===== src/rtl/fe_fb_arb.sv =====
// Fill-buffer request arbiter between the fetch demand path (DM) and the
// instruction prefetcher (PF).
// - Grants one requester per cycle onto the single fill-buffer request port.
// - Tags each request with a free slot id.
// - Routes out-of-order fill-buffer responses back to the requester that owns the slot.
// - A flush kills every outstanding slot: its response is later absorbed.
//
// Ports:
//   clk_i, reset_ni                       clock, async active-low reset
//   dm_req_valid_i/addr_i, dm_req_ready_o demand request handshake
//   pf_req_valid_i/addr_i, pf_req_ready_o prefetch request handshake
//   fb_req_valid_o/addr_o/id_o, fb_req_ready_i   request to fill buffer
//   fb_rsp_valid_i/id_i/data_i            response from fill buffer
//   dm_rsp_valid_o, pf_rsp_valid_o, rsp_data_o   routed response
//   flush_i                               kill all outstanding transactions
//   outst_cnt_o                           number of busy slots
//   err_bad_id_o                          sticky: response to a non-busy slot
module fe_fb_arb #(
  parameter int unsigned ADDR_W     = 32,
  parameter int unsigned DATA_W     = 32,
  parameter int unsigned MAX_OUTST  = 4,
  parameter int unsigned STARVE_LIM = 3,
  localparam int unsigned IDW       = (MAX_OUTST > 1) ? $clog2(MAX_OUTST) : 1
) (
  input  logic              clk_i,
  input  logic              reset_ni,
  input  logic              dm_req_valid_i,
  input  logic [ADDR_W-1:0] dm_req_addr_i,
  output logic              dm_req_ready_o,
  input  logic              pf_req_valid_i,
  input  logic [ADDR_W-1:0] pf_req_addr_i,
  output logic              pf_req_ready_o,
  output logic              fb_req_valid_o,
  output logic [ADDR_W-1:0] fb_req_addr_o,
  output logic [IDW-1:0]    fb_req_id_o,
  input  logic              fb_req_ready_i,
  input  logic              fb_rsp_valid_i,
  input  logic [IDW-1:0]    fb_rsp_id_i,
  input  logic [DATA_W-1:0] fb_rsp_data_i,
  output logic              dm_rsp_valid_o,
  output logic              pf_rsp_valid_o,
  output logic [DATA_W-1:0] rsp_data_o,
  input  logic              flush_i,
  output logic [IDW:0]      outst_cnt_o,
  output logic              err_bad_id_o
);

  localparam int unsigned SW = (STARVE_LIM > 0) ? $clog2(STARVE_LIM + 1) : 1;
  localparam logic [SW-1:0] StarveMax = SW'(STARVE_LIM);

  typedef enum logic [0:0] {StIdle, StSend} state_e;

  state_e                 state_q, state_d;
  logic [ADDR_W-1:0]      addr_q, addr_d;
  logic [IDW-1:0]         id_q, id_d;
  logic [MAX_OUTST-1:0]   busy_q, busy_d;
  logic [MAX_OUTST-1:0]   owner_q, owner_d;   // 1 = PF owns the slot
  logic [MAX_OUTST-1:0]   killed_q, killed_d;
  logic [SW-1:0]          starve_q, starve_d;
  logic                   err_q, err_d;
  logic [IDW:0]           cnt_q, cnt_d;

  logic                   has_free;
  logic [IDW-1:0]         free_id;
  logic                   accept, pf_win, dm_gnt, pf_gnt;

  // Lowest free slot, from the start-of-cycle busy vector so a slot freed
  // this cycle is not handed out until the next one.
  always_comb begin
    has_free = 1'b0;
    free_id  = '0;
    for (int i = int'(MAX_OUTST) - 1; i >= 0; i--) begin
      if (!busy_q[i]) begin
        has_free = 1'b1;
        free_id  = IDW'(i);
      end
    end
  end

  always_comb begin
    accept = ((state_q == StIdle) || fb_req_ready_i) && has_free && !flush_i;
    pf_win = pf_req_valid_i && (!dm_req_valid_i || (starve_q >= StarveMax));
    dm_gnt = accept && dm_req_valid_i && !pf_win;
    pf_gnt = accept && pf_win;
  end

  always_comb begin
    state_d        = state_q;
    addr_d         = addr_q;
    id_d           = id_q;
    busy_d         = busy_q;
    owner_d        = owner_q;
    killed_d       = killed_q;
    starve_d       = starve_q;
    err_d          = err_q;
    cnt_d          = '0;
    dm_rsp_valid_o = 1'b0;
    pf_rsp_valid_o = 1'b0;

    // Kill first so that a slot freed in the same cycle ends up clean.
    if (flush_i) begin
      killed_d = killed_q | busy_q;
    end

    if (fb_rsp_valid_i) begin
      if (busy_q[fb_rsp_id_i]) begin
        busy_d[fb_rsp_id_i]   = 1'b0;
        killed_d[fb_rsp_id_i] = 1'b0;
        if (!killed_q[fb_rsp_id_i] && !flush_i) begin
          if (owner_q[fb_rsp_id_i]) begin
            pf_rsp_valid_o = 1'b1;
          end else begin
            dm_rsp_valid_o = 1'b1;
          end
        end
      end else begin
        err_d = 1'b1;
      end
    end

    if (dm_gnt || pf_gnt) begin
      busy_d[free_id]   = 1'b1;
      owner_d[free_id]  = pf_gnt;
      killed_d[free_id] = 1'b0;
      addr_d            = pf_gnt ? pf_req_addr_i : dm_req_addr_i;
      id_d              = free_id;
    end

    unique case (state_q)
      StIdle: if (dm_gnt || pf_gnt) state_d = StSend;
      StSend: if (fb_req_ready_i && !(dm_gnt || pf_gnt)) state_d = StIdle;
      default: state_d = StIdle;
    endcase

    if (flush_i || pf_gnt || !pf_req_valid_i) begin
      starve_d = '0;
    end else if (dm_gnt && (starve_q != StarveMax)) begin
      starve_d = starve_q + SW'(1);
    end

    for (int i = 0; i < int'(MAX_OUTST); i++) begin
      cnt_d = cnt_d + (IDW + 1)'(busy_d[i]);
    end
  end

  always_ff @(posedge clk_i or negedge reset_ni) begin
    if (!reset_ni) begin
      state_q  <= StIdle;
      addr_q   <= '0;
      id_q     <= '0;
      busy_q   <= '0;
      owner_q  <= '0;
      killed_q <= '0;
      starve_q <= '0;
      err_q    <= 1'b0;
      cnt_q    <= '0;
    end else begin
      state_q  <= state_d;
      addr_q   <= addr_d;
      id_q     <= id_d;
      busy_q   <= busy_d;
      owner_q  <= owner_d;
      killed_q <= killed_d;
      starve_q <= starve_d;
      err_q    <= err_d;
      cnt_q    <= cnt_d;
    end
  end

  assign dm_req_ready_o = dm_gnt;
  assign pf_req_ready_o = pf_gnt;
  assign fb_req_valid_o = (state_q == StSend);
  assign fb_req_addr_o  = addr_q;
  assign fb_req_id_o    = id_q;
  assign rsp_data_o     = fb_rsp_data_i;
  assign outst_cnt_o    = cnt_q;
  assign err_bad_id_o   = err_q;

endmodule


===== config.mk =====
export PLATFORM = ihp-sg13g2
export DESIGN_NAME = fe_fb_arb
export DESIGN_NICKNAME = d
export VERILOG_FILES = /design/src/rtl/fe_fb_arb.sv
export SDC_FILE = /design/constraint.sdc
export NUM_CORES = 1
export LEC_CHECK = 0
export ABC_AREA = 1
export ABC_CLOCK_PERIOD_IN_PS = 2500
export BUFFER_PORTS_ARGS = -buffer_cell sg13g2_buf_1
export CAP_MARGIN = 20
export CORE_MARGIN = 22
export CORE_UTILIZATION = 40
export DETAILED_ROUTE_END_ITERATION = 8
export PLACE_DENSITY = 0.69
export SLEW_MARGIN = 20
export SYNTH_ARGS = -nofsm -noshare
export SYNTH_HDL_FRONTEND = slang
export SYNTH_SLANG_ARGS = --single-unit

===== constraint.sdc =====
create_clock -name clk_i -period 2.5 [get_ports clk_i]
set_input_delay 0.125 -clock clk_i [delete_from_list [all_inputs] [get_ports clk_i]]
set_output_delay 0.125 -clock clk_i [all_outputs]
set_load 0.01 [all_outputs]

==> qor.yml, run 1 <==
outcome: "complete, no violations"
yosysMostFrequentCell: "sg13g2_nand2_1"
die_width_um: 156
post_synth.cell_area_avg_um2: 14.4
start_kind: "flip-flop"
route.final.wire_length_mm: 12.3
cts_htree_levels: 3
synth.lib_cells_used.distinct: 23
max_fanout_violation_count: 0
ctsRootBufferMaster: "sg13g2_buf_4"
remaining_drc_errors: 0
start_util_pct: 41.0
place_hpwl_mm: 10.4
worst_r2r_endpoint: "outst_cnt_o[1]"
post-layout-total-power_w: 0.00236
worst_slew_margin_rel_pct: 84.3
fin_worst_skew_ps: 7.88
finish.net_count: 558
drv.max_cap_violation_count: 0
placementRows: 29
first_pass_iteration_count_of_the_detailed_router: 4
cts_resized: 0
final_cell_count_no_fill: 454
cts_hold_buffers: 0
finalHoldViolCount: 0
grt_max_degree: 9
cts_tree: "done"
proportion_of_layout_cells_with_a_drive_suffix_above_1_pct: 4.41
total_number_of_tap_cells: 0
number_of_buffers_between_clock_root_and_the_deepest_sink: 2
rsz0062_at_grt: "false"
critical_path.max_fanout: 8
globalplace.congestion: 0.546
min-delay-path-class: "input pin to flip-flop"
finalHoldWorstSlack_ps: 90.6
yosys_warning_count: 1
hold-path-cell-count: 3
clock.fmax_mhz: 639
timing_worst_setup_path_type: "flip-flop to flip-flop"
finalSetupViolCount: 0
drt-wirelength-per-cell_um: 27.0
clkSinkCount: 53
wl_metal4_um: 525
fillers: 753
grt-ovfl-total: 0
count_of_input_and_output_buffers: 115
ios: 180
floorplan.die.height_um: 156
grt_util_all_layers_pct: 6.76
drt-metal2-wl_mm: 6.70
cts_inserted_buffers: 9
die-area_um2: 24300
worst_pin_slew_ps: 394
min_period_over_period_pct: 62.6
worst_setup_path_startpoint: "busy_q[0]"
worst_hold_path_startpoint: "pf_req_addr_i[8]"
yosys_most_used_dff: "sg13g2_dfrbpq_1"
syn_area_um2: 5000
timing_max_transition_violations_final: 0
cp.required_ps: 2620
leakagePower_nw: 420
total_nets_after_synthesis: 452
timing.hold.worst_endpoint: "fb_req_addr_o[8]"
clkSlewWorstSetupHoldPaths_ps: 50
synth_seq_area_share_pct: 51.9
num_antenna_cells: 0
drt.antenna.violating_nets: 0
antenna_found_initial: 0
final.setup.tns_ps: 0
vdd.ir_drop.worst_mv: 3.12
timing.reg2reg.worst_path_depth: 12
initialDrtViolationCount: 118
number_of_global_route_vias_before_repair: 2708
syn_to_final_growth_pct: 16.6
synth_top_cells_by_area: "sg13g2_dfrbpq_1 52%, sg13g2_nand2_1 8.4%, sg13g2_o21ai_1 7.6%"
worstPathArrival_ps: 1680
synth_seq_cells: 53
reg2reg_from: "busy_q[0]"
setup.worst_path.end_class: "flip-flop"
synth.cells.most_frequent: "58 x sg13g2_nand2_1, 53 x sg13g2_dfrbpq_1, 42 x sg13g2_buf_1, 42 x sg13g2_o21ai_1, 38 x sg13g2_nor2_1"
yosys.area.top_type_share_pct: 51.9
netlist.top_cell.by_area: "sg13g2_dfrbpq_1"
grt_pass1_wl_mm: 18.5
route.vias.total: 2664
cts.repair_timing.setup_buffer_count: 0
regToRegSetupSlack_ps: 940
length_of_routed_metal3_wiring_mm: 5.04
avgViaCountPerCell: 5.87
powerDensity_nw_per_um2: 405
core-area_um2: 12200
finalCriticalPeriod_ps: 1560
place.detailed.instances: 442
worstSkewPairLatency_ps: 230
netlist_instances: 347
worst max-delay path: stages, from the launching register on:
cell and delay (ps):
sg13g2_dfrbpq_1 250, sg13g2_nand2_2 110, sg13g2_nor2_2 80, sg13g2_nor2_2 60
sg13g2_o21ai_1 150, sg13g2_buf_1 250, sg13g2_nor2b_1 100, sg13g2_nor2b_1 110
sg13g2_nand2_1 90, sg13g2_nand3_1 50, sg13g2_nand3_1 110, sg13g2_nand2_1 50
sg13g2_nand2_1 40
per-stage QoR:
stage          setup slack (ps)  instance area (um2)  utilization (%)
2_1_floorplan              1410                 5000                -
3_3_place_gp                969                 5690             46.6
3_5_place_dp                894                 5690             46.6
4_1_cts                     919                 5830             47.8
5_1_grt                     710                 5830             47.8
6_report                    935                 5830             47.8
cells in the final DEF, fill, tap and decap left out, drive strengths merged:
master,instances
inv,25
buf,150
or2,1
a21oi,39
xor2,1
nand2,62
dfrbpq,53
o21ai,42
nand3,12
nor2b,7
nor2,41
nor3,8
a221oi,2
a22oi,4
nor4,2
a21o,3
nand4,2
kinds of logic (layout without fill, tap and decap cells):
family                    count (synthesis)  in the layout  share of synthesized area (%)
AOI/OAI and AO/OA                        90             90                           17.1
buffers and inverters                    68            175                           9.25
xor gates and xnor gates                  1              1                          0.290
and+or+nand+nor                         135            135                           21.5
DFF                                      53             53                           51.9
layer usage:
metal / GRT usage (%) / part of all wire, %
Metal3: 9.64 / 41
Metal2: 18.2 / 55
Metal5: 0 / 0
Metal4: 0.306 / 4.3
state kept, by name, summed over array words and instances (netlist names):
signal / count
busy_q: 4
err_bad_id_o: 1
fb_req_addr_o: 32
fb_req_id_o: 2
fb_req_valid_o: 1
killed_q: 4
outst_cnt_o: 3
owner_q: 4
starve_q: 2
final cells by class:
class / count / area [um2] / area share [%]
inverter: 22 / 122 / 2.08
clock buffer: 9 / 131 / 2.24
timing repair buffer: 141 / 1020 / 17.5
clock inverter: 3 / 16.3 / 0.280
multi-input combinational: 226 / 1950 / 33.3
sequential: 53 / 2600 / 44.5
worst max-delay path by stage:
stage	slack (ps)	to	cells after the start
global route	710	outst_cnt_o[1]	12
finish	940	outst_cnt_o[1]	12
floorplan	1410	outst_cnt_o[0]	10
CTS	920	outst_cnt_o[1]	12
detailed placement	890	fb_req_addr_o[6]	11
global placement	970	fb_req_addr_o[3]	11
report_power, final:
part	switching [W]	internal, W	total (W)
Combinational	0.000312	0.000205	0.000517
Sequential	0.0000851	0.00144	0.00153
Clock	0.000183	0.000137	0.000320
Power figures use the tool's default switching activity.
==> run 2, diff against run 1 <==
Settings changed: ABC_AREA 1 to 0, ABC_CLOCK_PERIOD_IN_PS 2500 to 1450.
Clock period 2.5 ns to 1.45 ns, I/O delays scaled along.
==> run 2 against run 1 <==
  * Setup slack got worse by 790 ps
  * Register-to-register slack got worse by 780 ps
  * Critical path depth decreased by 6
  * Non-clock buffer count increased by 2
==> qor.yml, run 2 <==
critPathMaxStageDelay_ps: 230  # -20 ps
route.vias.total: 2120  # -20%
cts_tree: "done"
floorplan.die.height_um: 157  # +0.81%
synth_seq_cells: 53  # unchanged
number_of_buffers_between_clock_root_and_the_deepest_sink: 2  # unchanged
share_clk_of_total_power_pct: 12.9  # -0.6 points
timing_max_transition_violations_final: 0  # unchanged
yosys_warning_count: 1  # unchanged
netSwitchingFraction_pct: 22.2  # -2.4 points
cts_hold_buffers: 0  # unchanged
leakagePower_nw: 427  # +1.7%
timing_worst_setup_path_type: "flip-flop to output port"
route.final.wire_length_mm: 11.3  # -7.6%
globalplace.congestion: 0.569  # +4.3%
number_of_global_route_vias_before_repair: 2249  # -17%
clock.fmax_mhz: 767
finish.net_count: 471  # -16%
worst_pin_slew_ps: 302  # -91.9 ps
num_antenna_cells: 0  # unchanged
fillers: 738  # -2.0%
grt_pass1_wl_mm: 16.4  # -12%
avgViaCountPerCell: 5.78  # -1.6%
power_frac_comb_pct: 23.4  # +1.5 points
p_switching_w: 0.000921  # +59%
final_cell_mix: "134 x sg13g2_buf_1, 67 x sg13g2_mux2_1, 53 x sg13g2_dfrbpq_1, 17 x sg13g2_o21ai_1, 12 x sg13g2_nand2_1"
total_number_of_tap_cells: 0  # unchanged
postPlaceCellArea_um2: 5820  # +2.4%
cts_htree_levels: 3  # unchanged
total_nets_after_synthesis: 361  # -20%
worst_slew_margin_rel_pct: 88.0  # +3.7 points
synth_top_cells_by_area: "sg13g2_dfrbpq_1 51%, sg13g2_mux2_1 24%, sg13g2_buf_1 5.4%"
postLayoutCellArea_um2: 5970  # +2.4%
finalCriticalPeriod_ps: 1300
worstPathArrival_ps: 1230  # -450 ps
worst_path_max_delay_cell: "sg13g2_dfrbpq_1"
hold-path-cell-count: 2  # -1
initialDrtViolationCount: 99  # -16%
post_synth.cell_area_avg_um2: 20.0  # +39%
min_period_over_period_pct: 89.9
clkSlewWorstSetupHoldPaths_ps: 50  # about the same
rsz0062_at_grt: "false"
drt-metal2-wl_mm: 6.62  # -1.1%
layout.cells.most_common: "sg13g2_buf_1"
synth_seq_area_share_pct: 50.7  # -1.2 points
synth.lib_cells_used.distinct: 29  # +26%
post-route-util_pct: 48.3  # +0.52 points
syn_area_um2: 5120  # +2.3%
powerDensity_nw_per_um2: 695  # +72%
timing.reg2reg.worst_path_depth: 7  # -5
die_width_um: 157  # +0.81%
drv.max_cap_violation_count: 0  # unchanged
number_of_flip_flops_in_the_largest_register: 32  # unchanged
cts.repair_timing.setup_buffer_count: 0  # unchanged
netlist.top_cell.by_area: "sg13g2_dfrbpq_1"
drt-wirelength-per-cell_um: 30.9  # +14%
regToRegSetupSlack_ps: 160  # -780 ps
ios: 180  # unchanged
finalSetupViolCount: 0  # unchanged
yosys_most_used_dff: "sg13g2_dfrbpq_1"
netlist_instances: 256  # -26%
timing.critical_path.cells: "and4_1 > nor3_1 > buf_1 > nand2_1 > nor2b_1 > buf_1"
reg2reg_from: "busy_q[3]"
grt_max_degree: 9  # unchanged
seq_power_share_pct: 63.7  # -0.9 points
start_kind: "flip-flop"
proportion_of_layout_cells_with_a_drive_suffix_above_1_pct: 5.45  # +1.0 points
vdd.ir_drop.worst_mv: 9.02  # +190%
timing.hold.worst_endpoint: "fb_req_addr_o[27]"
ctsRootBufferMaster: "sg13g2_buf_4"
placementRows: 29  # unchanged
finalHoldViolCount: 0  # unchanged
grt_util_all_layers_pct: 6.15  # -0.61 points
setup.worst_path.end_class: "output port"
drt.antenna.violating_nets: 0  # unchanged
worst_r2r_endpoint: "fb_req_addr_o[21]"
die-area_um2: 24700  # +1.6%
top_layer_used: "Metal4"
max_fanout_violation_count: 0  # unchanged
critical_path.max_fanout: 7  # -1
min-delay-path-class: "input pin to flip-flop"
outcome: "complete, no violations"
cell_internal_pwr_w: 0.00323  # +81%
fin_worst_skew_ps: 3.41  # -4.47 ps
remaining_drc_errors: 0  # unchanged
core-area_um2: 12400  # +1.3%
worstSkewPairLatency_ps: 230  # about the same
cts_inserted_buffers: 9  # unchanged
final.setup.tns_ps: 0  # unchanged
cp.required_ps: 1380  # -1240 ps
yosys.area.top_type_share_pct: 50.7  # -1.2 points
worst_hold_path_startpoint: "pf_req_addr_i[27]"
syn_to_final_growth_pct: 16.7
length_of_routed_metal3_wiring_mm: 4.53  # -10%
synth.cells.most_frequent: "67 x sg13g2_mux2_1, 53 x sg13g2_dfrbpq_1, 38 x sg13g2_buf_1, 17 x sg13g2_o21ai_1, 12 x sg13g2_nand2_1"
wl_metal4_um: 186  # -65%
place_hpwl_mm: 9.59  # -7.7%
first_pass_iteration_count_of_the_detailed_router: 4  # unchanged
clkSinkCount: 53  # unchanged
count_of_input_and_output_buffers: 115  # unchanged
critPathMostFrequentCell: "sg13g2_buf_1"
antenna_found_initial: 0  # unchanged
grt-ovfl-total: 0  # unchanged
yosysMostFrequentCell: "sg13g2_mux2_1"
cts_resized: 0  # unchanged
start_util_pct: 41.4  # +0.40 points
==> run 2: changes by cell type in the layout (fill, tap and decap cells not counted), moves of 4 or more <==
cell             previous run  this run
sg13g2_mux2_1               0        67
sg13g2_nand2_1             58        12
sg13g2_a21oi_1             37         2
sg13g2_nor2_1              38         8
sg13g2_o21ai_1             42        17
sg13g2_inv_1               24         8
sg13g2_nand2b_1             0         9
sg13g2_buf_1              141       134
sg13g2_buf_2                0         7
sg13g2_nand3_1             12         7
sg13g2_nand2_2              4         0
==> run 2: how the worst max path moves through the flow <==
| stage | startpoint | slack, ps | to | cells after the start |
|---|---|---|---|---|
| 2_1_floorplan | busy_q[0] | 220 | outst_cnt_o[0] | 6 |
| 6_report | busy_q[3] | 150 | dm_req_ready_o | 6 |
| 4_1_cts | busy_q[3] | 100 | pf_req_ready_o | 6 |
| 3_5_place_dp | busy_q[3] | 160 | fb_req_addr_o[21] | 7 |
| 3_3_place_gp | dm_req_valid_i | 190 | fb_req_addr_o[18] | 7 |
| 5_1_grt | busy_q[3] | 20 | dm_req_ready_o | 6 |
==> run 2: cell families (layout without fill, tap and decap cells) <==
kind of cell	after synthesis	in the layout	synth area share, %
compound gates	22	22	4.08
xor+xnor	3	3	0.851
buf+inv	49	160	7.69
flops	53	53	50.7
mux	71	71	26.4
simple gates	58	58	10.3
==> run 2: routing by layer <==
layer / global-route usage, % / vias to the layer above
Metal2: 16.6 / 946
Metal4: 0.227 / 0
Metal3: 8.73 / 44
Metal1: - / 1130
Metal5: 0 / -
==> run 2: power by group through the flow <==
stage               Combinational, W  Clock, W  Sequential, W
floorplan                   0.000629         0        0.00269
global placement            0.000972         0        0.00267
detailed placement          0.000986         0        0.00267
CTS                         0.000987  0.000558        0.00265
global route                 0.00108  0.000612        0.00267
finish                      0.000971  0.000536        0.00264
==> run 2: stage by stage <==
step	cells	total power (W)	hold WS, ps	setup WS (ps)
detailed placement	355	0.00366	145	162
floorplan	256	0.00332	131	220
finish	367	0.00415	34.1	146
global route	367	0.00436	3.04	22.6
CTS	367	0.00420	19.0	104
global placement	355	0.00364	145	194
==> run 2: worst max-delay path, delay by kind of cell, from the launching register on <==
kind                   cells  cell delay, ps
buffers and inverters      2             260
DFF                        1             230
and+or+nand+nor            4             500
==> run 2: area by class of cell <==
class | instances | area, um2 | area share [%]
Clock inverter | 3 | 16.3 | 0.273
Multi-Input combinational cell | 154 | 2130 | 35.6
Inverter | 5 | 27.2 | 0.456
Sequential cell | 53 | 2600 | 43.5
Clock buffer | 9 | 131 | 2.19
Timing Repair Buffer | 143 | 1070 | 18.0
==> run 3, diff against run 2 <==
Settings changed: CORE_ASPECT_RATIO set to 2.
==> run 3 against run 2 <==
  * Critical path depth up 1
  * Via count up 2.7%
  * Global-route usage up 0.22 points
  * Count of clock-buffer cells in the layout is the same
  * Die area up 2.4%
  * Sequential share of layout area is 0.60 points lower
  * Sequential power about the same
  * Cell count is 0.27% higher
  * First-iteration DRC count rose by 17%
  * Register-to-register slack lost 50 ps
  * Total power increased by 7.5%
  * Flip-flop and latch count stayed put
  * Critical path type is now flip-flop to flip-flop
  * Critical endpoint is now fb_req_addr_o[13]
==> qor.yml, run 3 (same netlist as run 2, synthesis figures left out) <==
critical-path-top-delay-family: "simple AND/OR/NAND/NOR gates"
cp.required_ps: 1510  # +130 ps
initialDrtViolationCount: 116  # +17%
core-area_um2: 12700  # +2.3%
power_frac_comb_pct: 22.1  # -1.3 points
setup_ws_ps: 114  # -32.2 ps
drt-wirelength-per-cell_um: 31.6  # +2.3%
critPathMaxStageDelay_ps: 250  # +20 ps
ios: 180  # unchanged
post-layout-total-power_w: 0.00446  # +7.5%
number_of_buffers_between_clock_root_and_the_deepest_sink: 2  # unchanged
finalSetupViolCount: 0  # unchanged
fin_worst_skew_ps: 2.27  # -1.14 ps
start_util_pct: 40.5  # -0.93 points
placementRows: 42  # +45%
cts_inserted_buffers: 9  # unchanged
finish.net_count: 472  # +0.21%
timing_max_transition_violations_final: 0  # unchanged
final_cell_mix: "134 x sg13g2_buf_1, 67 x sg13g2_mux2_1, 53 x sg13g2_dfrbpq_1, 17 x sg13g2_o21ai_1, 12 x sg13g2_nand2_1"
number_of_global_route_vias_before_repair: 2206  # -1.9%
remaining_drc_errors: 0  # unchanged
critical_path.max_fanout: 8  # +1
route.vias.total: 2177  # +2.7%
avgViaCountPerCell: 5.92  # +2.4%
grt_pass1_wl_mm: 16.9  # +3.2%
outcome: "complete, no violations"
p_switching_w: 0.00100  # +8.6%
post-route-util_pct: 47.9  # -0.43 points
crit_buf_inv: 2  # unchanged
timing_worst_setup_path_type: "flip-flop to flip-flop"
antenna_found_initial: 0  # unchanged
globalplace.congestion: 0.576  # +1.2%
total_number_of_tap_cells: 0  # unchanged
share_clk_of_total_power_pct: 18.2  # +5.3 points
grt_util_all_layers_pct: 6.37  # +0.22 points
clkSinkCount: 53  # unchanged
worst_slew_margin_rel_pct: 88.1  # +0.088 points
drv.max_cap_violation_count: 0  # unchanged
finalCriticalPeriod_ps: 1340  # +32.2 ps
timing.critical_path.cells: "and4_1 > nor3_2 > nand2_1 > buf_2 > buf_2 > mux2_1 > mux2_1"
clkSlewWorstSetupHoldPaths_ps: 30  # -20 ps
first_pass_iteration_count_of_the_detailed_router: 4  # unchanged
netSwitchingFraction_pct: 22.4  # +0.22 points
finalHoldViolCount: 0  # unchanged
ctsRootBufferMaster: "sg13g2_buf_8"
layout.cells.most_common: "sg13g2_buf_1"
leakagePower_nw: 445  # +4.1%
proportion_of_layout_cells_with_a_drive_suffix_above_1_pct: 5.98  # +0.53 points
die_width_um: 124  # -21%
drt.antenna.violating_nets: 0  # unchanged
final_cell_count_no_fill: 368  # +0.27%
cell_internal_pwr_w: 0.00346  # +7.2%
rsz0062_at_grt: "false"
dpl_worst_slack_ps: 135  # -26.9 ps
clock.fmax_mhz: 748  # -2.4%
place_hpwl_mm: 9.82  # +2.4%
grt_max_degree: 9  # unchanged
count_of_input_and_output_buffers: 115  # unchanged
cts.repair_timing.setup_buffer_count: 0  # unchanged
die-area_um2: 25300  # +2.4%
place.detailed.instances: 356  # +0.28%
max_fanout_violation_count: 0  # unchanged
setup.worst_path.end_class: "flip-flop"
final.setup.tns_ps: 0  # unchanged
syn_to_final_growth_pct: 18.3
vdd.ir_drop.worst_mv: 3.90  # -57%
min_period_over_period_pct: 92.2  # +2.2 points
worstPathArrival_ps: 1400  # +170 ps
cts_htree_levels: 3  # unchanged
route.final.wire_length_mm: 11.6  # +2.6%
seq_power_share_pct: 59.8  # -3.9 points
start_kind: "flip-flop"
worst_path_max_delay_cell: "sg13g2_dfrbpq_1"
grt-ovfl-total: 0  # unchanged
num_antenna_cells: 0  # unchanged
worst_pin_slew_ps: 299  # -2.22 ps
cts_tree: "done"
powerDensity_nw_per_um2: 737  # +6.0%
number_of_flip_flops_in_the_largest_register: 32  # unchanged
floorplan.die.height_um: 204  # +30%
min-delay-path-class: "input pin to flip-flop"
worstSkewPairLatency_ps: 180  # -50 ps
==> run 3: power groups by stage <==
stage | logic, W | registers (W) | clock network [W]
after floorplan | 0.000629 | 0.00269 | 0
after global placement | 0.000982 | 0.00268 | 0
after detailed placement | 0.000992 | 0.00268 | 0
after CTS | 0.000996 | 0.00267 | 0.000824
after global routing | 0.00110 | 0.00270 | 0.000873
final | 0.000985 | 0.00267 | 0.000811
==> run 3: worst paths after layout <==
kind / startpoint / to / slack (ps) / cells after the start
setup / recovery: busy_q[3] / fb_req_addr_o[13] / 110 / 7
hold / removal: pf_req_addr_i[28] / fb_req_addr_o[28] / 90 / 2
setup reg to reg: busy_q[3] / fb_req_addr_o[13] / 110 / 7
hold reg to reg: err_bad_id_o / err_bad_id_o / 290 / 1
max in group asynchronous: reset_ni / fb_req_addr_o[10] / 810 / 3
min in group asynchronous: reset_ni / fb_req_addr_o[25] / 150 / 1
==> run 3: worst reg2reg max path, stage delays in order (launching register included) <==
cell and delay, ps:
sg13g2_dfrbpq_1 250, sg13g2_and4_1 240, sg13g2_nor3_2 50, sg13g2_nand2_1 60
sg13g2_buf_2 150, sg13g2_buf_2 170, sg13g2_mux2_1 190, sg13g2_mux2_1 110
==> run 3: stage by stage <==
stage                     instance area, um2  hold slack (ps)
after floorplan                         5120              131
final                                   6060             92.5
after global routing                    6060             81.2
after detailed placement                5820              145
after global placement                  5820              145
after CTS                               6050             84.1
==> run 3: repair_timing <==
item / CTS / global route
hold buffers: 0 / 0
endpoints found under the setup margin: 0 / 1
gates resized for setup: 0 / 2
==> run 3: final cells by class <==
type,instances,area [um2]
Clock buffer,9,212
Inverter,5,27.2
Multi-Input combinational cell,154,2140
Fill cell,746,6590
Timing Repair Buffer,144,1070
Sequential cell,53,2600
Clock inverter,3,16.3
==> run 3: layer usage <==
| metal | up-vias | share of wire, % | global-route usage (%) | wire length (um) |
|---|---|---|---|---|
| Metal2 | 979 | 59 | 18.3 | 6850 |
| Metal1 | 1133 | - | - | - |
| Metal4 | 2 | 3.2 | 0.429 | 373 |
| Metal3 | 63 | 38 | 8.14 | 4410 |
| Metal5 | - | 0.017 | 0 | 2 |
